`src/rtl/mem_pkg.sv`:
```
// mem_pkg: shared FSM encoding and memory geometry for the load/store unit
package mem_pkg;
   localparam int MEM_DEPTH  = 32;
   localparam int MEM_WORD_W = 32;
   typedef enum logic [1:0] {
      IDLE   = 2'd0,
      SETUP  = 2'd1,
      ACCESS = 2'd2,
      RESP   = 2'd3
   } state_t;
endpackage

```
`src/rtl/mem_lsu.sv`:
```
// mem_lsu: single-outstanding load/store initiator sequencing the mem array pins
module mem_lsu
   import mem_pkg::*;
#(
   parameter int DEPTH = MEM_DEPTH,
   parameter int WAIT  = 1
) (
   input  logic                  clk,
   input  logic                  rst,
   input  logic                  req_valid,
   output logic                  req_ready,
   input  logic                  req_we,
   input  logic [31:0]           req_addr,
   input  logic [MEM_WORD_W-1:0] req_wdata,
   output logic                  resp_valid,
   input  logic                  resp_ready,
   output logic [MEM_WORD_W-1:0] resp_rdata,
   output logic                  resp_err,
   output logic [31:0]           ADDR,
   output logic [MEM_WORD_W-1:0] DIN,
   output logic                  en_W,
   output logic                  en_R,
   input  logic [MEM_WORD_W-1:0] R
);
   localparam int CW = $clog2(WAIT + 1);
   state_t                r_state, w_state;
   logic [CW-1:0]         r_cnt, w_cnt;
   logic                  r_we, w_we, r_en_w, w_en_w, r_en_r, w_en_r;
   logic                  r_rv, w_rv, r_err, w_err, w_req_ready;
   logic [31:0]           r_addr, w_addr;
   logic [MEM_WORD_W-1:0] r_din, w_din, r_rdata, w_rdata;
   assign w_req_ready = (r_state == IDLE) & ~rst;
   assign req_ready   = w_req_ready;
   assign resp_valid  = r_rv;
   assign resp_err    = r_err;
   assign resp_rdata  = r_rdata;
   assign ADDR        = r_addr;
   assign DIN         = r_din;
   assign en_W        = r_en_w;
   assign en_R        = r_en_r;
   // next state and next register values; pins change only at phase boundaries so ADDR/DIN are stable under an enable
   always_comb begin
      w_state = r_state;
      w_cnt   = r_cnt;
      w_we    = r_we;
      w_en_w  = r_en_w;
      w_en_r  = r_en_r;
      w_rv    = r_rv;
      w_err   = r_err;
      w_addr  = r_addr;
      w_din   = r_din;
      w_rdata = r_rdata;
      case (r_state)
         IDLE: if (req_valid & w_req_ready) begin
            w_we = req_we;
            if (req_addr >= 32'(DEPTH)) begin
               w_state = RESP;
               w_rv    = 1'b1;
               w_err   = 1'b1;
            end else begin
               w_state = SETUP;
               w_addr  = req_addr;
               w_din   = req_we ? req_wdata : '0;
            end
         end
         SETUP: begin
            w_state = ACCESS;
            w_cnt   = CW'(WAIT);
            w_en_w  = r_we;
            w_en_r  = ~r_we;
         end
         ACCESS: if (r_cnt == CW'(1)) begin
            w_state = RESP;
            w_en_w  = 1'b0;
            w_en_r  = 1'b0;
            w_rv    = 1'b1;
            w_rdata = r_we ? r_rdata : R;
         end else begin
            w_cnt = r_cnt - CW'(1);
         end
         RESP: if (resp_ready) begin
            w_state = IDLE;
            w_rv    = 1'b0;
            w_err   = 1'b0;
            w_rdata = '0;
         end
         default: w_state = IDLE;
      endcase
   end
   // state and registered outputs; reset drops the enables at once and discards any in-flight transaction
   always_ff @(posedge clk or posedge rst) begin
      if (rst) begin
         r_state <= IDLE;
         r_cnt   <= '0;
         r_we    <= 1'b0;
         r_en_w  <= 1'b0;
         r_en_r  <= 1'b0;
         r_rv    <= 1'b0;
         r_err   <= 1'b0;
         r_addr  <= '0;
         r_din   <= '0;
         r_rdata <= '0;
      end else begin
         r_state <= w_state;
         r_cnt   <= w_cnt;
         r_we    <= w_we;
         r_en_w  <= w_en_w;
         r_en_r  <= w_en_r;
         r_rv    <= w_rv;
         r_err   <= w_err;
         r_addr  <= w_addr;
         r_din   <= w_din;
         r_rdata <= w_rdata;
      end
   end
endmodule
```
`config.mk`:
```
export PLATFORM = asap7
export DESIGN_NAME = mem_lsu
export DESIGN_NICKNAME = d
export VERILOG_FILES = /design/src/rtl/mem_pkg.sv /design/src/rtl/mem_lsu.sv
export SDC_FILE = /design/constraint.sdc
export NUM_CORES = 1
export LEC_CHECK = 0
export BUFFER_PORTS_ARGS = -buffer_cell BUFx4_ASAP7_75t_R
export CAP_MARGIN = 25
export CORE_MARGIN = 0.5
export CORE_UTILIZATION = 45
export CORNER = TC
export CTS_BUF_LIST = BUFx16f_ASAP7_75t_R
export DETAILED_ROUTE_END_ITERATION = 10
export GPL_TIMING_DRIVEN = 0
export MAX_ROUTING_LAYER = M5
export PLACE_DENSITY = 0.78
export SYNTH_ARGS = -nofsm -noshare
export SYNTH_HDL_FRONTEND = slang
export SYNTH_SLANG_ARGS = --single-unit
```
`constraint.sdc`:
```
# times in ps, capacitances in fF
create_clock -name clk -period 305 [get_ports clk]
set_input_delay 61 -clock clk [delete_from_list [all_inputs] [get_ports clk]]
set_output_delay 61 -clock clk [all_outputs]
set_load 1 [all_outputs]
```
Yosys cells after proc, flatten, opt, wreduce, memory -nomap -nowiden. Cells that the tools add are included.

Output and inout port bits: 101. Bits of input ports: 101. Flip-flop bits (word level): 104.

Magnitude comparators: 1. Equal/unequal tests: 8. Bitwise logic cells: 5. $add $sub $neg: 1. Reduce and logical (&&, ||, !) cells: 12. Muxes and demuxes: 21.

Operators by type and width (count): $mux 32 (4); $pmux 32 s2 (1); $ge 32x6->1 const B (1); $mux 2 (4); $pmux 1 s2 (4); $pmux 2 s4 (1); $reduce_and 4->1 (2); $mux 1 (6); $ne 2x2->1 const B (3); $reduce_and 3->1 (2); $reduce_bool 2->1 (3); $reduce_and 5->1 (1); $eq 2x2->1 const B (2); $ne 2x1->1 const B (2); $reduce_and 2->1 (2); $not 1->1 (3); $pmux 1 s3 (1); $reduce_bool 3->1 (1); $and 1x1->1 (2); $eq 2x1->1 const B (1); $logic_not 2->1 (1); $sub 1x1->1 const B (1).

Longest topological paths before layout. Gate-level depths: netlist of run 1.

Word-level depth: 5. Mapped depth: 8.

Worst setup path after synthesis of run 1. No wires, ideal clock.

Path kind: input-to-reg. From: input req_addr[21]. To: register r_din[0] (netlist: DIN[0]). Stages: 7. Library setup time: 18.8 ps. Path slack: 5.4 ps. Arrival: 280.7 ps. Path through: OR4x1 OR5x1 OR5x1 BUFx3 NOR2x2 BUFx3 AO22x2.

Word-level cells in the longest chain between the ends: 3.

RTL lines: from (decl) (RTL line mem_lsu.sv:13) `input logic [31:0] req_addr,`; $ge 32x6->1 (RTL line mem_lsu.sv:56) `if (req_addr >= 32'(DEPTH)) begin`; $not 1->1 (no line); $reduce_and 3->1 (no line); to (signal assigned) (RTL line mem_lsu.sv:112) `r_din <= w_din;`; to (decl) (RTL line mem_lsu.sv:31) `logic [MEM_WORD_W-1:0] r_din, w_din, r_rdata, w_rdata;`.

Every way passes these cells. A chain may end at the register's enable or synchronous reset.

Worst setup path after layout of run 1.
From: register r_state[1]. To: register r_din[19] (netlist: DIN[19]).

Word-level cells in the longest chain between the ends: 4.

RTL lines: from (decl) (RTL line mem_lsu.sv:26) `state_t r_state, w_state;`; from (signal assigned) (RTL line mem_lsu.sv:104) `r_state <= w_state;`; $logic_not 2->1 (*) (RTL line mem_lsu.sv:32, mem_lsu.sv:53); $and 1x1->1 (RTL line mem_lsu.sv:32) `assign w_req_ready = (r_state == IDLE) & ~rst;`; $and 1x1->1 (RTL line mem_lsu.sv:54) `IDLE: if (req_valid & w_req_ready) begin`; $reduce_and 3->1 (no line) (*).

Mark *: on every way between the ends. The rest lies on a longest branch, timed or not.

==> flow_metrics.tcl, run 1 <==
set metrics [dict create \
    dpl.hpwl_um 1070 \
    worstPathRequired_ps 335 \
    clock_path_buffers 2 \
    placed_cells 801 \
    die_y_um 12.9 \
    end_kind "register" \
    fin_cells 818 \
    drt_iter0_drc 75 \
    tightest_slew_ps 67.1 \
    viasPerCell 5.84 \
    ios 202 \
    final-hold-violation-count 0 \
    worstPathArrival_ps 327 \
    row_count 44 \
    first_global_vias 4806 \
    grt_max_degree 47 \
    max_slew_margin_pct 79.0 \
    via_count 4775 \
    timing.hold.ws_ps 30.7 \
    skew_ps 4.60 \
    grt_use_m4_pct 3.54 \
    clk_pin_slew_ps 14 \
    fin_crit_sh_pct 97.4 \
    synth-main-ff-cell "DFFASRHQNx1" \
    status "complete, no violations" \
    synth_cell_types 23 \
    gp_congestion 0.599 \
    wl_per_cell_um 1.65 \
    max_freq_mhz 3370 \
    total_power_w 0.00116 \
    drive_gt1_share_pct 43.0 \
    cp-start-kind "register" \
    yosysSeqAreaShare_pct 61.4 \
    synth_top_area_share_pct 61.4 \
    avgSynthCellArea_um2 0.158 \
    initial_core_util_pct 45.5 \
    synthArstFlopShare_pct 100 \
    cts_buffers 9 \
    coreArea_um2 141 \
    synth_top_cells_by_count "INVx1, DFFASRHQNx1, AO21x1, AND3x1, AND2x2" \
    ant_nets 0 \
    drt_pre_antenna_iters 4 \
    ys_warn_count 1 \
    yosysMostFrequentCell "INVx1" \
    grt_setup_unrepaired "yes" \
    htreeDepth 3 \
    critical_path_class "register to register" \
    hold_buffers 0 \
    worst_r2r_path_depth 8 \
    synth_area_leaders "DFFASRHQNx1, INVx1, AO22x2, AO21x1, AND3x1" \
    grt-busiest-layer "M2" \
    cts.sink_count 104 \
    drcViolationCount 0 \
    holdPathStages 2 \
    ys_ff_latch 104 \
    use_m3_pct 20.2 \
    syn_area_um2 64.2 \
    syn_to_final_growth_pct 50.2 \
    critPathMaxFanout 10 \
    post-route-min-period_ps 297 \
    p_per_area_mw_per_mm2 12000 \
    overflow 0 \
    maxCapViolCount 0 \
    grt_util_all_layers_pct 13.2 \
    fp.dieW_um 12.9 \
    cts_root_buffer "BUFx16f" \
    nets 826 \
    fillers 693 \
    grt.m2_usage_pct 21.0 \
    placement.io_buffers 201 \
    syn_inst 407 \
    finalSetupViolCount 0 \
    ir_drop_v 0.00522 \
    wl_um 1350 \
    synth.largest_area_cell "DFFASRHQNx1" \
    slew_viol_final 0 \
    grt_pass1_wl_um 2160 \
    diodes 0 \
    cts_tree "done" \
    insertion_delay_ps 49 \
    power.leakage_nw 85.8 \
    holdCritPathClass "primary input to register" \
    die_area_um2 168 \
]
==> placed cells by master (no fill, tap or decap), drive strengths merged <==
master     netlist  layout
NOR2             5       5
DFFASRHQN      104     104
TIEHI            1     104
OA211            1       1
OR3              6       6
BUF             22     235
NAND2            8       8
CKINVDC          0       1
INV            107     113
OR4              4       4
OR2              1       1
AO21            34      34
AOI22            2       2
NAND3            1       1
AND2            31      31
AND3            33      33
OA21             7       7
OR5              4       4
OAI21            4       4
AO22            32      32
==> area by class of cell <==
cell class | count | area (um^2) | share of cell area [%]
Multi-Input combinational cell | 173 | 17.6 | 18.3
Inverter | 107 | 4.71 | 4.88
Clock buffer | 9 | 2.89 | 2.99
Clock inverter | 7 | 0.787 | 0.816
Timing Repair Buffer | 204 | 21.5 | 22.3
Tie cell | 104 | 4.55 | 4.71
Tap cell | 88 | 2.57 | 2.66
Buffer | 22 | 2.45 | 2.54
Sequential cell | 104 | 39.4 | 40.9
==> cells by family (layout without fill, tap and decap cells) <==
family,after synthesis,count (layout),synth area share (%)
and+or+nand+nor,93,93,13.1
buffers and inverters,129,349,11.1
DFF,104,104,61.4
AOI/OAI and AO/OA,80,80,14.3
other,1,104,0.0681
==> state kept, by name, indices dropped and copies added, names as in the netlist <==
name	flops
ADDR	32
DIN	32
resp_rdata	32
r_state	2
en_R	1
en_W	1
r_cnt	1
r_we	1
resp_err	1
resp_valid	1
==> per-stage QoR <==
stage          cell area [um^2]  setup TNS (ps)  setup WS (ps)  util (%)
2_1_floorplan              68.7               0           5.41         -
3_3_place_gp               91.8           -1365          -32.9      65.1
3_5_place_dp               92.7           -1429          -34.0      65.7
4_1_cts                    96.5               0          0.844      68.4
5_1_grt                    96.5           -1.79         -0.756      68.4
6_report                   96.5               0           7.97      68.4
==> critical path, stage by stage (launching register included) <==
cell         delay [ps]
DFFASRHQNx1          55
BUFx3                29
NAND2x1              17
OR3x1                35
OR5x1                39
BUFx3                27
NOR2x2               19
BUFx3                29
AO22x2               24
==> power breakdown <==
group / leakage, nW / switching [W] / internal, W
logic: 64.8 / 0.000197 / 0.000214
registers: 15.7 / 0.0000202 / 0.000352
clock network: 5.26 / 0.000159 / 0.000213
==> per-layer routing <==
| metal | routed length, um | part of all wire [%] |
|---|---|---|
| M2 | 451 | 34 |
| M3 | 666 | 49 |
| M4 | 125 | 9.3 |
| M5 | 102 | 7.6 |
| M6 | 0 | 0 |
| M7 | 0 | 0 |
==> final timing paths <==
kind / startpoint / end / slack [ps]
min in group asynchronous: rst / resp_rdata[5]$_DFFE_PP0P_ / 33
max in group asynchronous: rst / ADDR[28]$_DFFE_PP0P_ / 187
hold / removal: resp_ready / r_state[1]$_DFFE_PP0P_ / 31
setup reg to reg: r_state[1]$_DFFE_PP0P_ / DIN[19]$_DFFE_PP0P_ / 8
setup / recovery: r_state[1]$_DFFE_PP0P_ / DIN[19]$_DFFE_PP0P_ / 8
hold reg to reg: resp_err$_DFFE_PP0P_ / resp_err$_DFFE_PP0P_ / 60
==> timing repair <==
| item | in CTS | in global routing |
|---|---|---|
| gates resized for setup | 0 | 1 |
| endpoints found under the setup margin | 33 | 33 |
| pin swaps | 1 | 0 |
| setup buffers | 1 | 0 |
(Power assumes the default switching activity.)
==> run 2: changes to the inputs <==
--- a/config.mk
+++ b/config.mk
@@ -5,16 +5,17 @@
 export SDC_FILE = /design/constraint.sdc
 export NUM_CORES = 1
 export LEC_CHECK = 0
+export ABC_AREA = 1
 export BUFFER_PORTS_ARGS = -buffer_cell BUFx4_ASAP7_75t_R
 export CAP_MARGIN = 25
 export CORE_MARGIN = 0.5
-export CORE_UTILIZATION = 45
+export CORE_UTILIZATION = 47
 export CORNER = TC
 export CTS_BUF_LIST = BUFx16f_ASAP7_75t_R
 export DETAILED_ROUTE_END_ITERATION = 10
 export GPL_TIMING_DRIVEN = 0
 export MAX_ROUTING_LAYER = M5
-export PLACE_DENSITY = 0.78
+export PLACE_DENSITY = 0.79
 export SYNTH_ARGS = -nofsm -noshare
 export SYNTH_HDL_FRONTEND = slang
 export SYNTH_SLANG_ARGS = --single-unit
==> run 2 against run 1 <==
- non-clock buffer count grew 5
- sequential power grew 27%
- final cell count grew 14%
- synthesized area grew 18%
- total power grew 34%
- core utilization grew 0.56 points
- count of clock-buffer cells in the layout is the same
- final area grew 12%
- critical endpoint is now resp_rdata[23]$_DFFE_PP0P_
==> flow_metrics.tcl, run 2 <==
set metrics [dict create \
    synthArstFlopShare_pct 100 \
    drive_gt1_share_pct 34.0 \
    tns_ps 0 \
    worstPathRequired_ps 333 \
    syn_to_final_growth_pct 43.0 \
    status "complete, no violations" \
    critPathMaxFanout 10 \
    yosysSeqAreaShare_pct 52.1 \
    p_seq_share_pct 30.6 \
    cts_setup_buffers 0 \
    worstHoldEndpoint "ADDR[0]$_DFFE_PP0P_" \
    reg2reg_slack_ps 22 \
    holdPathStages 3 \
    placed_cells 914 \
    wl_per_cell_um 1.63 \
    slew_viol_final 0 \
    synth_top_area_share_pct 52.1 \
    fillers 799 \
    p_per_area_mw_per_mm2 14300 \
    drt_iter0_drc 85 \
    ys_ff_latch 104 \
    comb_power_share_pct 43.4 \
    drcViolationCount 0 \
    regArea_um2 39.4 \
    via_count 5428 \
    tightest_slew_ps 99.5 \
    skew_ps 3.81 \
    r2r_end "resp_rdata[23]$_DFFE_PP0P_" \
    max_freq_mhz 3530 \
    synth.largest_area_cell "DFFASRHQNx1" \
    grt_pass1_wl_um 2580 \
    critical_path_class "register to register" \
    power.leakage_nw 88.8 \
    max_slew_margin_pct 68.9 \
    ant_nets 0 \
    grt_max_degree 47 \
    cp-start-kind "register" \
    wl_um 1520 \
    grt_util_all_layers_pct 13.5 \
    final_area_um2 108 \
    htreeDepth 3 \
    nets 934 \
    post-route-min-period_ps 283 \
    clk_pin_slew_ps 14 \
    fin_crit_sh_pct 92.9 \
    die_area_um2 187 \
    end_kind "register" \
    holdCritPathClass "primary input to register" \
    insertion_delay_ps 48 \
    first_global_vias 5510 \
    syn_area_um2 75.6 \
    internal_power_w 0.000943 \
    worstPathArrival_ps 311 \
    cts_tree "done" \
    fp.dieW_um 13.7 \
    clock_path_buffers 2 \
    ctsResizeCount 0 \
    finalSetupViolCount 0 \
    reg2reg_from "r_state[0]$_DFFE_PP0P_" \
    hold_path.startpoint "req_addr[0]" \
    yosysMostFrequentCell "INVx1" \
    multi_input_area_um2 28.0 \
    synth_top_cells_by_count "INVx1, DFFASRHQNx1, OAI21x1, AOI21x1, NAND2x1" \
    overflow 0 \
    cts_buffers 9 \
    grt_setup_unrepaired "no" \
    mostFrequentLayoutCells "BUFx4, INVx1, DFFASRHQNx1, TIEHIx1, OAI21x1" \
    cts.sink_count 104 \
    viasPerCell 5.84 \
    ys_warn_count 1 \
    power_frac_clock_pct 26.0 \
    maxCapViolCount 0 \
    syn_inst 517 \
    synth_cell_types 23 \
    avgSynthCellArea_um2 0.146 \
    gp_congestion 0.660 \
    cts_root_buffer "BUFx16f" \
    row_count 46 \
    worst_r2r_path_depth 9 \
    final_common_cell "BUFx4" \
    final-hold-violation-count 0 \
    placement.io_buffers 200 \
    dpl.hpwl_um 1230 \
    initial_core_util_pct 48.2 \
    synth-main-ff-cell "DFFASRHQNx1" \
    die_y_um 13.7 \
    diodes 0 \
    synth_area_leaders "DFFASRHQNx1, OAI21x1, AOI21x1, INVx1, NAND2x1" \
    postLayoutCoreUtil_pct 68.9 \
    ir_drop_v 0.00592 \
    hold_buffers 0 \
    sw_frac_of_total_pct 38.9 \
    power.switching_w 0.000601 \
    ios 202 \
    drt_pre_antenna_iters 3 \
    coreArea_um2 157 \
    place_area_um2 104 \
    fin_cells 930 \
]
[run 2: power groups by stage]
stage / combinational, W / clock (W) / sequential, W
after global routing: 0.000704 / 0.000418 / 0.000477
after floorplan: 0.000461 / 0 / 0.000472
after CTS: 0.000674 / 0.000406 / 0.000473
final: 0.000669 / 0.000402 / 0.000472
after detailed placement: 0.000673 / 0 / 0.000479
after global placement: 0.000659 / 0 / 0.000477
[run 2: worst max-delay path by stage]
| stage | startpoint | end | slack [ps] | depth (start not counted) |
|---|---|---|---|---|
| floorplan | rst | resp_valid$_DFFE_PP0P_ | 10 | 6 |
| global placement | rst | resp_valid$_DFFE_PP0P_ | -51 | 7 |
| detailed placement | rst | resp_valid$_DFFE_PP0P_ | -34 | 9 |
| CTS | rst | resp_valid$_DFFE_PP0P_ | 21 | 9 |
| global route | r_state[0]$_DFFE_PP0P_ | resp_rdata[27]$_DFFE_PP0P_ | 7 | 9 |
| finish | r_state[0]$_DFFE_PP0P_ | resp_rdata[23]$_DFFE_PP0P_ | 22 | 9 |
[run 2: through the flow]
step | power [W] | worst slack [ps] | hold WS [ps]
floorplan | 0.000932 | 10.1 | 54.7
finish | 0.00154 | 21.8 | 38.4
CTS | 0.00155 | 21.0 | 36.1
global route | 0.00160 | 6.64 | 35.2
detailed placement | 0.00115 | -33.7 | 57.4
global placement | 0.00114 | -50.6 | 57.1
[run 2: critical path, cell delays in order (launching register included)]
cell,delay (ps)
DFFASRHQNx1,60
BUFx6f,29
NOR2x1,29
INVx1,20
OAI21x1,19
NOR2x1,17
INVx3,23
BUFx6f,32
AOI21x1,14
AOI21x1,15
[run 2: kinds of logic after synthesis]
group / after synthesis / synth area share, %
and+or+nand+nor: 109 / 13.2
buffers and inverters: 147 / 10.8
AOI/OAI and AO/OA: 156 / 23.9
other: 1 / 0.0578
DFF: 104 / 52.1
[run 2: cell type report]
cell class | instances | area share, %
Clock buffer | 9 | 2.67
Inverter | 118 | 4.85
Tie cell | 104 | 4.21
Clock inverter | 7 | 1.16
Multi-Input combinational cell | 265 | 25.9
Timing Repair Buffer | 202 | 19.6
Tap cell | 92 | 2.48
Buffer | 29 | 2.70
Sequential cell | 104 | 36.4
[run 2: layer usage]
layer	vias to the layer above	wire, um	global-route usage, %
M4	101	169	4.71
M3	384	712	19.4
M2	2844	556	23.0
M7	-	0	-
M6	0	0	-
M1	2099	-	-
M5	0	82	4.37
==> run 3: changes to the inputs <==
--- a/config.mk
+++ b/config.mk
@@ -8,7 +8,6 @@
 export ABC_AREA = 1
 export BUFFER_PORTS_ARGS = -buffer_cell BUFx4_ASAP7_75t_R
 export CAP_MARGIN = 25
-export CORE_MARGIN = 0.5
 export CORE_UTILIZATION = 47
 export CORNER = TC
 export CTS_BUF_LIST = BUFx16f_ASAP7_75t_R
==> run 3 against run 2 <==
- final cell count unchanged
- maximum frequency decreased by 0.30%
- global-route usage decreased by 1.3 points
- die area increased by 15%
- sequential power about the same
- via count increased by 0.31%
- routed wire length increased by 6.7%
- highest routed layer unchanged
- total power decreased by 0.55%
==> flow_metrics.tcl, run 3 (synthesized netlist as in run 2, its figures left out) <==
set metrics [dict create \
    tightest_slew_ps 119 \
    crit_path_top_delay_cell "DFFASRHQNx1" \
    fp.dieW_um 14.7 \
    first_global_vias 5397 \
    dpl.hpwl_um 1350 \
    cts.sink_count 104 \
    slew_viol_final 0 \
    placement.io_buffers 200 \
    wl_um 1620 \
    end_kind "register" \
    grt_pass1_wl_um 2590 \
    drcViolationCount 0 \
    power.leakage_nw 88.5 \
    htreeDepth 3 \
    mostFrequentLayoutCells "BUFx4, INVx1, DFFASRHQNx1, TIEHIx1, OAI21x1" \
    nets 934 \
    status "complete, no violations" \
    critPathMaxFanout 10 \
    viasPerCell 5.85 \
    ctsResizeCount 0 \
    p_per_area_mw_per_mm2 14200 \
    cts_buffers 9 \
    crit_top_cell "NOR2x1" \
    cp-start-kind "register" \
    hold_path.startpoint "req_addr[1]" \
    crit_chain "BUFx6f -> INVx2 -> NOR2x1 -> NAND2x1 -> OAI21x1 -> NOR2x1 -> INVx3 -> BUFx3 -> AOI21x1" \
    die_area_um2 216 \
    cts_root_buffer "BUFx16f" \
    cts_tree "done" \
    final_common_cell "BUFx4" \
    via_count 5445 \
    regArea_um2 39.4 \
    overflow 0 \
    cp_num_buf_inv 4 \
    ios 202 \
    drive_gt1_share_pct 34.0 \
    coreArea_um2 157 \
    worstPathRequired_ps 333 \
    initial_core_util_pct 48.2 \
    ir_drop_v 0.00505 \
    fillers 817 \
    p_seq_share_pct 30.8 \
    row_count 46 \
    worstPathArrival_ps 312 \
    post-route-min-period_ps 284 \
    diodes 0 \
    internal_power_w 0.000939 \
    reg2reg_from "r_state[0]$_DFFE_PP0P_" \
    max_freq_mhz 3520 \
    grt_util_all_layers_pct 12.2 \
    multi_input_area_um2 28.0 \
    drt_pre_antenna_iters 4 \
    power.switching_w 0.000596 \
    power_frac_clock_pct 25.5 \
    drt_iter0_drc 142 \
    sw_frac_of_total_pct 38.8 \
    hold_buffers 0 \
    timing.hold.ws_ps 37.9 \
    clk_pin_slew_ps 14 \
    critical_path_class "register to register" \
    die_y_um 14.7 \
    final-hold-violation-count 0 \
    ant_nets 0 \
    insertion_delay_ps 47 \
    cp_slowest_stage_delay_ps 59 \
    clock_path_buffers 2 \
    grt_max_degree 40 \
    syn_to_final_growth_pct 42.5 \
    crit_start "r_state[0]$_DFFE_PP0P_" \
    comb_power_share_pct 43.7 \
    wl_per_cell_um 1.74 \
    maxCapViolCount 0 \
    skew_ps 2.99 \
    fin_crit_sh_pct 93.1 \
    holdCritPathClass "primary input to register" \
    postLayoutCoreUtil_pct 68.7 \
    grt_setup_unrepaired "no" \
    finalSetupViolCount 0 \
    critical-path-top-delay-family "buffers and inverters" \
    gp_congestion 0.626 \
    max_slew_margin_pct 62.7 \
    cts_setup_buffers 0 \
]
-- run 3: final cells by class --
class                   instances  share of cell area (%)
repair buffers                202                    19.5
flip-flops and latches        104                    36.6
plain buffers                  29                    2.71
clock inverters                 7                   0.906
inverters                     118                    4.87
clock buffers                   9                    2.68
tie cells                     104                    4.22
well taps                      92                    2.49
multi-input cells             265                    26.0
-- run 3: layer usage --
| layer | vias to the layer above | share of wire (%) | global-route usage [%] | wire length, um |
|---|---|---|---|---|
| M7 | - | 0 | - | 0 |
| M6 | 0 | 0 | - | 0 |
| M5 | 0 | 6.2 | 3.88 | 100 |
| M4 | 103 | 13 | 5.14 | 214 |
| M3 | 337 | 46 | 17.6 | 739 |
| M2 | 2906 | 35 | 20.0 | 567 |
| M1 | 2099 | - | - | - |
-- run 3: path summary, 6_finish.rpt --
kind	to	slack, ps	cells past startpoint
setup / recovery	resp_rdata[30]$_DFFE_PP0P_	21	9
hold / removal	ADDR[1]$_DFFE_PP0P_	38	3
setup reg to reg	resp_rdata[30]$_DFFE_PP0P_	21	9
hold reg to reg	resp_valid$_DFFE_PP0P_	57	1
max in group asynchronous	resp_rdata[13]$_DFFE_PP0P_	140	4
min in group asynchronous	DIN[14]$_DFFE_PP0P_	48	2
-- run 3: power by group through the flow --
stage / combinational (W) / sequential [W] / clock, W
after floorplan: 0.000461 / 0.000472 / 0
after global placement: 0.000662 / 0.000477 / 0
after detailed placement: 0.000675 / 0.000480 / 0
after CTS: 0.000676 / 0.000473 / 0.000395
after global routing: 0.000709 / 0.000478 / 0.000408
final: 0.000671 / 0.000472 / 0.000392
-- run 3: tightest hold or removal path, cell delays in order --
cell and delay [ps]:
BUFx4 22, INVx1 9, OAI21x1 9
-- run 3: metrics by stage --
step	instances	setup TNS, ps	total power (W)	worst slack, ps	cell area [um^2]
6_report	930	0	0.00153	20.9	108
5_1_grt	930	0	0.00159	8.76	108
4_1_cts	930	0	0.00154	24.2	108
3_5_place_dp	914	-18.6	0.00116	-9.64	104
3_3_place_gp	912	-120	0.00114	-51.2	103
2_1_floorplan	620	0	0.000932	10.1	80.2
